$ cat config.mk
export PLATFORM = ihp-sg13g2
export DESIGN_NAME = pipeline_hazard_ctrl
export DESIGN_NICKNAME = d
export VERILOG_FILES = /design/src/rtl/pipeline_hazard_ctrl.sv
export SDC_FILE = /design/constraint.sdc
export NUM_CORES = 1
export LEC_CHECK = 0
export CORE_MARGIN = 25
export CORE_UTILIZATION = 30
export CTS_CLUSTER_DIAMETER = 50
export DETAILED_ROUTE_END_ITERATION = 12
export DONT_BUFFER_PORTS = 1
export PLACE_DENSITY = 0.44
export SYNTH_ARGS = -nofsm -noshare
export SYNTH_HDL_FRONTEND = slang
export SYNTH_SLANG_ARGS = --single-unit
$ cat constraint.sdc
create_clock -name clk -period 1.2 [get_ports clk]
set_input_delay 0.06 -clock clk [delete_from_list [all_inputs] [get_ports clk]]
set_output_delay 0.06 -clock clk [all_outputs]
set_load 0.1 [all_outputs]
$ cat src/rtl/pipeline_hazard_ctrl.sv
// pipeline_hazard_ctrl
//   Hazard and sequencing control for the decode-to-execute pipe. Tracks the
//   register writes in flight in EX, MEM and WB, and interlocks decode on RAW
//   hazards. It also applies EX-stage redirects, freezes the whole pipe while
//   data memory is busy, and drains the pipe after a HALT issues.
//
//   Optional build macro: FORWARDING_EN
//     defined   - EX/MEM->EX forwarding exists; only a load in EX (load-use) interlocks
//     undefined - full interlock against EX and MEM writers
//
// Ports
//   clk, rst                    clock (rising edge), async active-low reset
//   idValid                     decode holds a real instruction
//   idReadReg1/2, idReadUse1/2  decode source registers and their use flags
//   idWriteReg, idRegWrite      decode destination register and its write enable
//   idMemRead, idHalt           decode instruction is a load / is HALT
//   exRedirect                  EX resolved a taken branch/jump this cycle
//   memBusy                     data memory not ready
//   stall, nop, flush, freeze   pipe controls (hold IF/ID, bubble ID/EX, clear IF/ID, hold all)
//   halted                      pipe drained after HALT; sticky until reset
module pipeline_hazard_ctrl #(
  parameter int REG_BITS     = 3,
  parameter int DRAIN_CYCLES = 3
) (
  input  logic                clk,
  input  logic                rst,
  input  logic                idValid,
  input  logic [REG_BITS-1:0] idReadReg1,
  input  logic                idReadUse1,
  input  logic [REG_BITS-1:0] idReadReg2,
  input  logic                idReadUse2,
  input  logic [REG_BITS-1:0] idWriteReg,
  input  logic                idRegWrite,
  input  logic                idMemRead,
  input  logic                idHalt,
  input  logic                exRedirect,
  input  logic                memBusy,
  output logic                stall,
  output logic                nop,
  output logic                flush,
  output logic                freeze,
  output logic                halted
);

  localparam int CW = (DRAIN_CYCLES > 2) ? $clog2(DRAIN_CYCLES) : 1;

  typedef enum logic [1:0] {S_RUN, S_DRAIN, S_HALTED} state_t;

  typedef struct packed {
    logic                valid;
    logic [REG_BITS-1:0] rd;
    logic                isLoad;
  } sb_t;

  // Scoreboard: [0]=EX, [1]=MEM, [2]=WB
  sb_t [2:0]    r_sb;
  state_t       r_state, w_state_nxt;
  logic [CW-1:0] r_cnt, w_cnt_nxt;

  logic w_m1, w_m2, w_hazard, w_issue;

`ifdef FORWARDING_EN
  // Forwarding covers ALU results; only a load still in EX is not ready yet.
  assign w_m1 = r_sb[0].valid & r_sb[0].isLoad & (r_sb[0].rd == idReadReg1);
  assign w_m2 = r_sb[0].valid & r_sb[0].isLoad & (r_sb[0].rd == idReadReg2);
`else
  assign w_m1 = (r_sb[0].valid & (r_sb[0].rd == idReadReg1)) |
                (r_sb[1].valid & (r_sb[1].rd == idReadReg1));
  assign w_m2 = (r_sb[0].valid & (r_sb[0].rd == idReadReg2)) |
                (r_sb[1].valid & (r_sb[1].rd == idReadReg2));
`endif

  // WB never hazards: the register file bypasses write to read.
  assign w_hazard = idValid & ((idReadUse1 & w_m1) | (idReadUse2 & w_m2));

  // The WB entry is kept for completeness of the in-flight view but never consulted.
  logic w_unused_wb;
  assign w_unused_wb = ^r_sb[2];

  always_comb begin
    stall       = 1'b0;
    nop         = 1'b0;
    flush       = 1'b0;
    freeze      = 1'b0;
    halted      = 1'b0;
    w_state_nxt = r_state;
    w_cnt_nxt   = r_cnt;
    if (!rst) begin
      // outputs held low throughout reset
    end else if (memBusy) begin
      freeze = 1'b1;
      halted = (r_state == S_HALTED);
    end else if (r_state == S_HALTED) begin
      stall  = 1'b1;
      nop    = 1'b1;
      halted = 1'b1;
    end else if (r_state == S_DRAIN) begin
      stall = 1'b1;
      nop   = 1'b1;
      if (r_cnt == '0) w_state_nxt = S_HALTED;
      else             w_cnt_nxt   = r_cnt - 1'b1;
    end else if (exRedirect) begin
      flush = 1'b1;
      nop   = 1'b1;
    end else if (w_hazard) begin
      stall = 1'b1;
      nop   = 1'b1;
    end else if (idValid && idHalt) begin
      w_state_nxt = S_DRAIN;
      w_cnt_nxt   = CW'(DRAIN_CYCLES - 1);
    end
  end

  assign w_issue = idValid & idRegWrite & ~nop & ~stall;

  always_ff @(posedge clk or negedge rst) begin
    if (!rst) begin
      r_state <= S_RUN;
      r_cnt   <= '0;
      r_sb    <= '0;
    end else if (!freeze) begin
      r_state <= w_state_nxt;
      r_cnt   <= w_cnt_nxt;
      r_sb[2] <= r_sb[1];
      r_sb[1] <= r_sb[0];
      r_sb[0] <= w_issue ? '{valid: 1'b1, rd: idWriteReg, isLoad: idMemRead} : '0;
    end
  end

endmodule
==> summary.md, run 1 <==
| Metric | Value |
|---|---|
| PD cells | `just under 800 nW/um^2` |
| Crit-path cells | `xnor2_1 > nand4_1 > a21oi_2 > o21ai_1 > a21oi_2 > buf_8` |
| Later-pin clock latency in the skew report | `0.17 ns` |
| CP Max Fanout | `3` |
| FF-to-FF setup slack | `0.19 ns` |
| CP Class | `flip-flop to primary output` |
| Lkg Pwr | `roughly 170 nW` |
| CTS tree | `done` |
| Initial antenna violation count | `0` |
| IO buf count | `0` |
| Req. time, crit path | `~1.1 ns` |
| Number of nets with antenna violations after routing | `0` |
| Type of the tightest min-delay check | `input port to flip-flop` |
| Vias in the first global route | `roughly 670` |
| GR Overflow Total | `0` |
| Area Growth Syn to Fin | `17.1%` |
| Max-fanout violation count | `0` |
| Mean Syn Cell Area | `16.5 um^2` |
| CP Launch Type | `flip-flop` |
| Most frequent CP cell | `a21oi_2` |
| Dpl cells | `88` |
| Footprint of the multi-input gates | `758 um^2` |
| DR iter-0 viols | `41` |
| Fin cells | `100` |
| Full die area | `13800 um^2` |
| Fin Setup TNS | `0 ns` |
| Boundary Pins | `24` |
| Std cell rows | `17` |
| # Taps | `0` |
| Share of layout cells above drive strength 1 | `~25%` |
| Fin nets | `around 120` |
| Power, Total | `1.24 mW` |
| Final wirelength | `approximately 3000 um` |
| Clock Skews | `between 0.003 and 0.004 ns` |
| Total CTS buffers | `3` |
| CTS Root Cell | `buf_2` |
| Tcrit/Tclk final | `96.9%` |
| WP data arrival | `about 1.1 ns` |
| FMAX | `about 0.86 GHz` |
| Starting Density | `31.9%` |
| CP max-delay cell | `dfrbpq_2` |
| Horiz. Die Dim | `118 um` |
| Clk sinks | `12` |
| Largest net degree at the start of global routing | `13` |
| RSZ-0062 raised after global routing | `true` |
| CP Capture Type | `primary output` |
| Fillers | `just under 300` |
| Setup Viol. Count Final | `0` |
| Max Root-Sink Buffers | `2` |
| R2R cell count | `6` |
| First-pass GRT wire length | `between 4000 and 5000 um` |
| Sequential area share after synthesis | `43.0%` |
| Synthesized net count | `slightly above 100` |
| Slowest stage delay, CP | `0.23 ns` |
| Worst-path clk slew | `~0.080 ns` |
| Reg area | `approximately 600 um^2` |
| Core area | `4290 um^2` |
| Drt pass-1 iters | `3` |
| Remaining routing DRC violations | `0` |
| Status | `finished, final reports clean` |
| Warning count from the yosys run | `1` |
| DIE HEIGHT | `approximately 120 um` |
| Final hold violations | `0` |
| Total of max-cap violations | `0` |
| Antenna diodes | `0` |
| Mapped Area | `about 1400 um^2` |
| IR Drop Worst-Case VDD | `between 2 and 3 mV` |
| Hold Crit Depth | `2` |
| Post-synthesis register bit count | `12` |
| Yosys cell types | `23` |
| DP HPWL | `~2300 um` |
| Final Critical Period | `~1.2 ns` |
| Slew headroom | `89.9%` |
| Reg2reg end | `r_sb[4]` |
| Final Max Tran Viols | `0` |
| Post-Syn Instances | `between 80 and 90` |
| Actual slew at the worst max-slew pin | `0.254 ns` |
| Hold Path Origin | `idWriteReg[2]` |
| Vias | `between 600 and 700` |
| Post-DR vias/cell | `~6.3` |
| Max H-tree Level | `1` |
| Routed len/inst | `around 30 um` |
| FF-to-FF Start | `r_sb[8]` |
| GRT Util Overall | `roughly 3.1%` |
| Placer Congestion | `0.510` |
| Hold Path End | `r_sb[3]` |
## cell type report
cell class / count / area share, %
flip-flops and latches: 12 / 37.4
clock buffers: 3 / 1.70
inverters: 6 / 2.04
multi-input cells: 65 / 47.3
repair buffers: 14 / 11.6
## registers in the layout, summed over array words and instances (netlist names)
signal,cells
r_sb,8
r_cnt,2
r_state,2
## cells by family (layout without fill, tap and decap cells)
group,count (synthesis),count (layout),share of synthesized area [%]
flops,12,12,43.0
simple gates,28,28,21.0
compound gates,21,21,15.6
xor+xnor,12,12,12.7
buf+inv,6,23,2.39
mux,4,4,5.31
## how the worst max path moves through the flow
stage,start,end,cells past startpoint,slack [ns]
floorplan,r_sb[1],nop,5,0.13
global placement,r_sb[1],stall,6,0.17
detailed placement,r_sb[1],stall,6,0.15
CTS,r_sb[7],stall,6,0.006
global route,r_sb[7],stall,6,-0.05
finish,r_sb[8],stall,6,0.04
## cell usage in the layout (no fill, tap or decap)
cell type / instances
or2_2: 1
xnor2_1: 12
nor3_1: 2
a22oi_1: 3
buf_8: 2
dfrbpq_2: 6
buf_2: 6
nand4_1: 5
o21ai_1: 10
nand2b_1: 1
nor2b_1: 3
nor3_2: 1
buf_1: 4
mux2_1: 4
nand2b_2: 1
nor2b_2: 3
and3_1: 1
and2_1: 1
a21o_1: 2
nor2_1: 1
nand3_1: 1
dfrbpq_1: 6
dlygate4sd3_1: 5
a21oi_2: 4
nand2_1: 6
and4_2: 1
a21oi_1: 2
inv_1: 6
## worst max-delay path: cells and delay by family (launching register included)
| kind | cells | cell delay [ns] |
|---|---|---|
| compound gates | 3 | 0.33 |
| buf+inv | 1 | 0.13 |
| flops | 1 | 0.23 |
| xor+xnor | 1 | 0.10 |
| simple gates | 1 | 0.15 |
## what timing repair did
| item | 4_1_cts | 5_1_grt |
|---|---|---|
| pin swaps | 2 | 4 |
| endpoints found under the hold margin | 15 | 1 |
| resized for setup | 5 | 1 |
| hold buffers | 4 | 1 |
| setup endpoints to repair | 2 | 2 |
| setup buffers | 2 | 0 |
## routing by layer
metal   vias up  GRT usage, %  wire [um]
Metal1      339             -          -
Metal2      292          8.08       1660
Metal3        0          4.82       1340
Metal4        0             0          0
Metal5        -             0          0
## where the power goes
part | internal (mW) | switching [mW]
registers | 0.657 | 0.0501
clock network | 0.0505 | 0.0906
logic | 0.168 | 0.221
## stage by stage
| step | setup WS [ns] | hold slack, ns | utilization (%) | area (um^2) |
|---|---|---|---|---|
| 2_1_floorplan | 0.127 | 0.157 | - | 1380 |
| 3_3_place_gp | 0.168 | 0.169 | 33.9 | 1450 |
| 3_5_place_dp | 0.152 | 0.170 | 33.9 | 1450 |
| 4_1_cts | 0.00573 | 0.00325 | 36.6 | 1570 |
| 5_1_grt | -0.0507 | 0.0109 | 37.4 | 1600 |
| 6_report | 0.0369 | 0.0179 | 37.4 | 1600 |
## cells in the mapped netlist (all sizes together)
cell type / number / area [um^2]
and4: 1 / 16.3
mux2: 4 / 72.6
a21o: 2 / 25.4
a22oi: 3 / 32.5
nand2b: 2 / 23.6
nand3: 1 / 9.07
or2: 1 / 10.9
xnor2: 12 / 174
nand2: 6 / 43.5
dfrbpq: 12 / 588
nor2: 1 / 7.26
a21oi: 6 / 65.3
nor2b: 6 / 65.3
and2: 1 / 9.07
inv: 6 / 32.7
nor3: 3 / 34.5
o21ai: 10 / 90.7
nand4: 5 / 54.4
and3: 1 / 12.7
No activity file was read; power rests on OpenSTA's default activity.
==> run 2: changes to the inputs <==
--- a/config.mk
+++ b/config.mk
@@ -10,6 +10,7 @@
 export CTS_CLUSTER_DIAMETER = 50
 export DETAILED_ROUTE_END_ITERATION = 12
 export DONT_BUFFER_PORTS = 1
+export GPL_TIMING_DRIVEN = 0
 export PLACE_DENSITY = 0.44
 export SYNTH_ARGS = -nofsm -noshare
 export SYNTH_HDL_FRONTEND = slang
==> run 2 against run 1 <==
Net effect: largest power group unchanged; cell area fell by 3.9%; clock skew barely moved; largest cell class unchanged; utilization fell by 1.4 points; routed wire length rose by 2.5%; critical path depth fell by 1; combinational power fell by 8.0%; power fell by 2.4%; the run now ends with setup timing unresolved; die area did not move; worst hold slack got worse by 0.0038 ns; via count fell by 0.16%; register-to-register slack got worse by 0.07 ns.
==> summary.md, run 2 (synthesis results as in run 1) <==
| Metric | Value |
|---|---|
| Status | `finished with violations` |
| Failing checks | `setup timing` |
| Metal2 WL | `~1700 um` |
| CTS Root Cell | `buf_2` |
| PD cells | `between 700 and 800 nW/um^2` |
| Worst-path clk slew | `approximately 0.070 ns` |
| Final Critical Period | `around 1.3 ns` |
| Share of layout cells above drive strength 1 | `a little over a fifth` |
| Type of the tightest min-delay check | `input port to flip-flop` |
| Commonest cells after routing, fill and taps aside | `12 x xnor2_1, 10 x o21ai_1, 8 x buf_1` |
| Fin nets | `119` |
| Drt pass-1 iters | `4` |
| Crit-path cells | `xnor2_1 > nand4_1 > a21oi_2 > o21ai_1 > a21oi_2` |
| Lkg Pwr | `~180 nW` |
| IO buf count | `0` |
| CP Max Fanout | `4` |
| Hold Path Origin | `idWriteReg[1]` |
| FMAX | `about 0.76 GHz` |
| Actual slew at the worst max-slew pin | `0.581 ns` |
| GR Overflow Total | `0` |
| Initial antenna violation count | `0` |
| CP Class | `flip-flop to primary output` |
| RSZ-0062 raised after global routing | `true` |
| Placer Congestion | `between 0.5 and 0.6` |
| Slowest stage delay, CP | `~0.37 ns` |
| Top flop regs | `r_sb: 8 flops, r_cnt: 2 flops, r_state: 2 flops` |
| Vias in the first global route | `between 600 and 700` |
| Req. time, crit path | `1.14 ns` |
| Final Max Tran Viols | `0` |
| Fin worst setup slack | `-0.110 ns` |
| Commonest non-fill, non-tap cell in the layout | `xnor2_1` |
| Post-DP Area | `1380 um^2` |
| Starting Density | `a little under a third` |
| Total CTS buffers | `3` |
| Power, Total | `approximately 1.2 mW` |
| Biggest register | `r_sb` |
| DR iter-0 viols | `37` |
| Clk sinks | `12` |
| Placement Setup Slack | `-0.00383 ns` |
| Reg2reg end | `r_sb[3]` |
| DP HPWL | `about 2300 um` |
| Max-fanout violation count | `0` |
| FF-to-FF Start | `r_sb[1]` |
| Core area | `about 4300 um^2` |
| Metal4 wire len | `15 um` |
| Max Root-Sink Buffers | `2` |
| CTS tree | `done` |
| Most frequent CP cell | `a21oi_2` |
| WL Metal3 | `approximately 1300 um` |
| Slew headroom | `76.8%` |
| Fillers | `287` |
| Routed len/inst | `approximately 31 um` |
| # Taps | `0` |
| Post-route cell area | `1540 um^2` |
| Setup Viol. Count Final | `2` |
| FF-to-FF setup slack | `between 0.1 and 0.15 ns` |
| IR Drop Worst-Case VDD | `6.43 mV` |
| Total of max-cap violations | `0` |
| WP data arrival | `1.25 ns` |
| Antenna diodes | `0` |
| Remaining routing DRC violations | `0` |
| Final wirelength | `approximately 3000 um` |
| Number of nets with antenna violations after routing | `0` |
| Largest register FFs | `8` |
| Post-DR vias/cell | `6.43` |
| Full die area | `approximately 14000 um^2` |
| GRT Util Overall | `under 10%` |
| Tcrit/Tclk final | `109%` |
| Fin Setup TNS | `-0.206 ns` |
| CP Capture Type | `primary output` |
| Area Growth Syn to Fin | `12.6%` |
| Vias | `between 600 and 700` |
| Horiz. Die Dim | `~120 um` |
| Std cell rows | `17` |
| Boundary Pins | `24` |
| Later-pin clock latency in the skew report | `roughly 0.18 ns` |
| Clock Skews | `0.00385 ns` |
| First-pass GRT wire length | `between 4000 and 5000 um` |
| CP startpoint | `r_sb[1]` |
| Final hold violations | `0` |
| CP max-delay cell | `a21oi_2` |
| Max H-tree Level | `1` |
| R2R cell count | `7` |
| DIE HEIGHT | `roughly 120 um` |
| Largest net degree at the start of global routing | `13` |
| Critical Path Sink | `nop` |
| CP Launch Type | `flip-flop` |
## run 2: cell count changes in the layout (fill, tap and decap cells not counted)
cell	change
buf_1	+4
buf_2	-3
buf_8	-2
and3_1	-1
and3_2	+1
dlygate4sd3_1	-1
## run 2: cell type report
class / instances / area [um^2] / share of cell area [%]
Clock buffer: 3 / 27.2 / 1.77
Inverter: 6 / 32.7 / 2.12
Multi-Input combinational cell: 65 / 758 / 49.2
Sequential cell: 12 / 599 / 38.9
Timing Repair Buffer: 12 / 123 / 8.01
## run 2: worst min path at each step
stage               depth (start not counted)        to  slack, ns
floorplan                                   0  r_cnt[0]       0.16
global placement                            0   r_sb[1]       0.17
detailed placement                          0   r_sb[1]       0.17
CTS                                         2   r_sb[3]      0.006
global route                                2   r_sb[3]      0.005
finish                                      2   r_sb[2]       0.01
## run 2: power by group
| group | internal [mW] | total [mW] | switching (mW) |
|---|---|---|---|
| Clock | 0.0504 | 0.141 | 0.0908 |
| Sequential | 0.658 | 0.708 | 0.0508 |
| Combinational | 0.140 | 0.358 | 0.218 |
| Total | 0.847 | 1.21 | 0.360 |
## run 2: per-stage QoR
stage / cells / hold WS [ns] / utilization, %
6_report: 98 / 0.0141 / 35.9
5_1_grt: 98 / 0.00528 / 35.9
4_1_cts: 94 / 0.00601 / 35.3
3_5_place_dp: 83 / 0.169 / 32.2
3_3_place_gp: 83 / 0.168 / 32.2
2_1_floorplan: 83 / 0.157 / -
## run 2: layer usage
metal / global-route usage (%) / part of all wire (%) / vias up
Metal5: 0 / 0 / -
Metal1: - / - / 332
Metal4: 0 / 0.49 / 0
Metal2: 8.42 / 56 / 292
Metal3: 4.64 / 43 / 6
## run 2: what timing repair did
item	4_1_cts	5_1_grt
gates resized for setup	6	1
hold buffers	4	0
endpoints found under the hold margin	15	0
pin swaps	5	2
setup buffers	4	2
endpoints found under the setup margin	2	3
## run 2: worst max-delay path: cells and delay by family (launching register included)
kind / cells / cell delay [ns]
AOI/OAI and AO/OA: 3 / 0.59
and+or+nand+nor: 1 / 0.15
DFF: 1 / 0.23
xor gates and xnor gates: 1 / 0.10
==> run 3: changes to the inputs <==
==> constraint.sdc (replaced) <==
create_clock -name clk -period 1.3 [get_ports clk]
set_input_delay 0.065 -clock clk [delete_from_list [all_inputs] [get_ports clk]]
set_output_delay 0.065 -clock clk [all_outputs]
set_load 0.1 [all_outputs]
==> run 3 against run 2 <==
Net effect: the run still ends with setup timing unresolved; combinational power down 8.1%; via count unchanged; critical endpoint unchanged; worst setup slack better by 0.095 ns; global-route usage unchanged; flip-flop and latch count unchanged; sequential power down 7.6%; cell count unchanged; cell area unchanged.
==> summary.md, run 3 (synthesis results as in run 1) <==
| Metric | Value |
|---|---|
| Status | `finished with violations` |
| Failing checks | `setup timing` |
| Later-pin clock latency in the skew report | `~0.18 ns` |
| Drt pass-1 iters | `4` |
| Post-DP Area | `between 1000 and 1500 um^2` |
| Metal4 wire len | `~15 um` |
| Clock Skews | `slightly below 0.004 ns` |
| Commonest non-fill, non-tap cell in the layout | `xnor2_1` |
| Largest net degree at the start of global routing | `13` |
| Final core utilization | `35.9%` |
| Std cell rows | `17` |
| Switching Fraction | `~30%` |
| CP Launch Type | `flip-flop` |
| Reg2reg end | `r_sb[3]` |
| CP max-delay cell | `a21oi_2` |
| DIE HEIGHT | `118 um` |
| Biggest register | `r_sb` |
| Starting Density | `a little under a third` |
| Gate power share | `29.6%` |
| CP Capture Type | `primary output` |
| CTS tree | `done` |
| Actual slew at the worst max-slew pin | `between 0.5 and 0.6 ns` |
| Fin nets | `~120` |
| Vias | `630` |
| Power, Total | `between 1 and 1.5 mW` |
| Antenna diodes | `0` |
| Final wirelength | `about 3100 um` |
| Top flop regs | `r_sb: 8 flops, r_cnt: 2 flops, r_state: 2 flops` |
| Sequential share of power | `58.7%` |
| Crit-path cells | `xnor2_1 > nand4_1 > a21oi_2 > o21ai_1 > a21oi_2` |
| Share of layout cells above drive strength 1 | `20.4%` |
| Post-DR vias/cell | `~6.4` |
| Fin worst setup slack | `-0.0146 ns` |
| Final Critical Period | `between 1 and 1.5 ns` |
| Post-route cell area | `around 1500 um^2` |
| R2R cell count | `7` |
| Hold WS | `around 0.019 ns` |
| Critical Path Sink | `nop` |
| PD cells | `between 700 and 800 nW/um^2` |
| Placement Setup Slack | `around 0.09 ns` |
| Metal2 WL | `1740 um` |
| Placer Congestion | `roughly 0.51` |
| GR Overflow Total | `0` |
| Psw | `between 300 and 400 uW` |
| DP HPWL | `around 2300 um` |
| Largest register FFs | `8` |
| Fin cells | `between 90 and 100` |
| FMAX | `about 0.76 GHz` |
| CP startpoint | `r_sb[1]` |
| Initial antenna violation count | `0` |
| Final Max Tran Viols | `0` |
| Max Root-Sink Buffers | `2` |
| Routed len/inst | `31.4 um` |
| RSZ-0062 raised after global routing | `true` |
| Worst-path clk slew | `approximately 0.070 ns` |
| Fin Setup TNS | `-0.0159 ns` |
| Full die area | `13800 um^2` |
| Slowest stage delay, CP | `around 0.37 ns` |
| CTS Root Cell | `buf_2` |
| Req. time, crit path | `1.24 ns` |
| Number of nets with antenna violations after routing | `0` |
| GRT Util Overall | `~3.2%` |
| Tcrit/Tclk final | `101%` |
| CP Class | `flip-flop to primary output` |
| IO buf count | `0` |
| Remaining routing DRC violations | `0` |
| FF-to-FF Start | `r_sb[1]` |
| Internal cell power | `between 700 and 800 uW` |
| Core area | `4290 um^2` |
| Lkg Pwr | `about 180 nW` |
| Final hold violations | `0` |
| Area Growth Syn to Fin | `12.6%` |
| Clk sinks | `12` |
| Boundary Pins | `24` |
| FF-to-FF setup slack | `0.22 ns` |
| Setup Viol. Count Final | `2` |
| Clock power frac | `about an eighth` |
| IR Drop Worst-Case VDD | `about 5.9 mV` |
| Slew headroom | `~77%` |
| Vias in the first global route | `about 650` |
| Max H-tree Level | `1` |
| Total of max-cap violations | `0` |
| First-pass GRT wire length | `4550 um` |
| Max-fanout violation count | `0` |
| DR iter-0 viols | `37` |
| WP data arrival | `around 1.3 ns` |
| Type of the tightest min-delay check | `input port to flip-flop` |
| CP Max Fanout | `4` |
| Commonest cells after routing, fill and taps aside | `12 x xnor2_1, 10 x o21ai_1, 8 x buf_1` |
| Dpl cells | `just over 80` |
| WL Metal3 | `approximately 1300 um` |
| # Taps | `0` |
| Horiz. Die Dim | `118 um` |
| Total CTS buffers | `3` |
| Most frequent CP cell | `a21oi_2` |
-- run 3: cell count changes in the layout (fill, tap and decap cells not counted) --
| cell | previous run | this run |
|---|---|---|
| and3_1 | 0 | 1 |
| and3_2 | 1 | 0 |
-- run 3: how the worst min path moves through the flow --
stage | start | cells after the start | slack (ns) | end
2_1_floorplan | rst | 0 | 0.16 | r_cnt[0]
3_3_place_gp | rst | 0 | 0.17 | r_sb[1]
3_5_place_dp | rst | 0 | 0.17 | r_sb[1]
4_1_cts | idWriteReg[2] | 2 | 0.01 | r_sb[3]
5_1_grt | idWriteReg[2] | 2 | 0.01 | r_sb[3]
6_report | idWriteReg[1] | 2 | 0.02 | r_sb[2]
-- run 3: layout make-up --
cell class / instances / area (um^2)
fillers: 287 / 2750
multi-input cells: 65 / 758
flip-flops and latches: 12 / 599
repair buffers: 12 / 123
inverters: 6 / 32.7
clock buffers: 3 / 27.2
-- run 3: worst max-delay path, delay by kind of cell, from the launching register on --
| family | cells | cell delay (ns) |
|---|---|---|
| DFF | 1 | 0.23 |
| xor gates and xnor gates | 1 | 0.10 |
| and+or+nand+nor | 1 | 0.15 |
| AOI/OAI and AO/OA | 3 | 0.59 |
-- run 3: routing by layer --
metal / vias up / global-route usage, % / part of all wire [%]
Metal4: 0 / 0 / 0.49
Metal3: 6 / 4.64 / 43
Metal1: 332 / - / -
Metal5: - / 0 / 0
Metal2: 292 / 8.42 / 56
-- run 3: power groups by stage --
stage               clock network [mW]  registers, mW  logic, mW
global placement                     0          0.660      0.308
finish                           0.130          0.654      0.329
floorplan                            0          0.647      0.280
detailed placement                   0          0.660      0.311
CTS                              0.135          0.653      0.328
global route                     0.146          0.658      0.360
-- run 3: what timing repair did --
item | in CTS | in global routing
endpoints found under the setup margin | 2 | 2
gates resized for setup | 6 | 0
pin swaps | 5 | 2
setup buffers | 4 | 2
endpoints found under the hold margin | 15 | 0
hold buffers | 4 | 0
cloned | 0 | 0
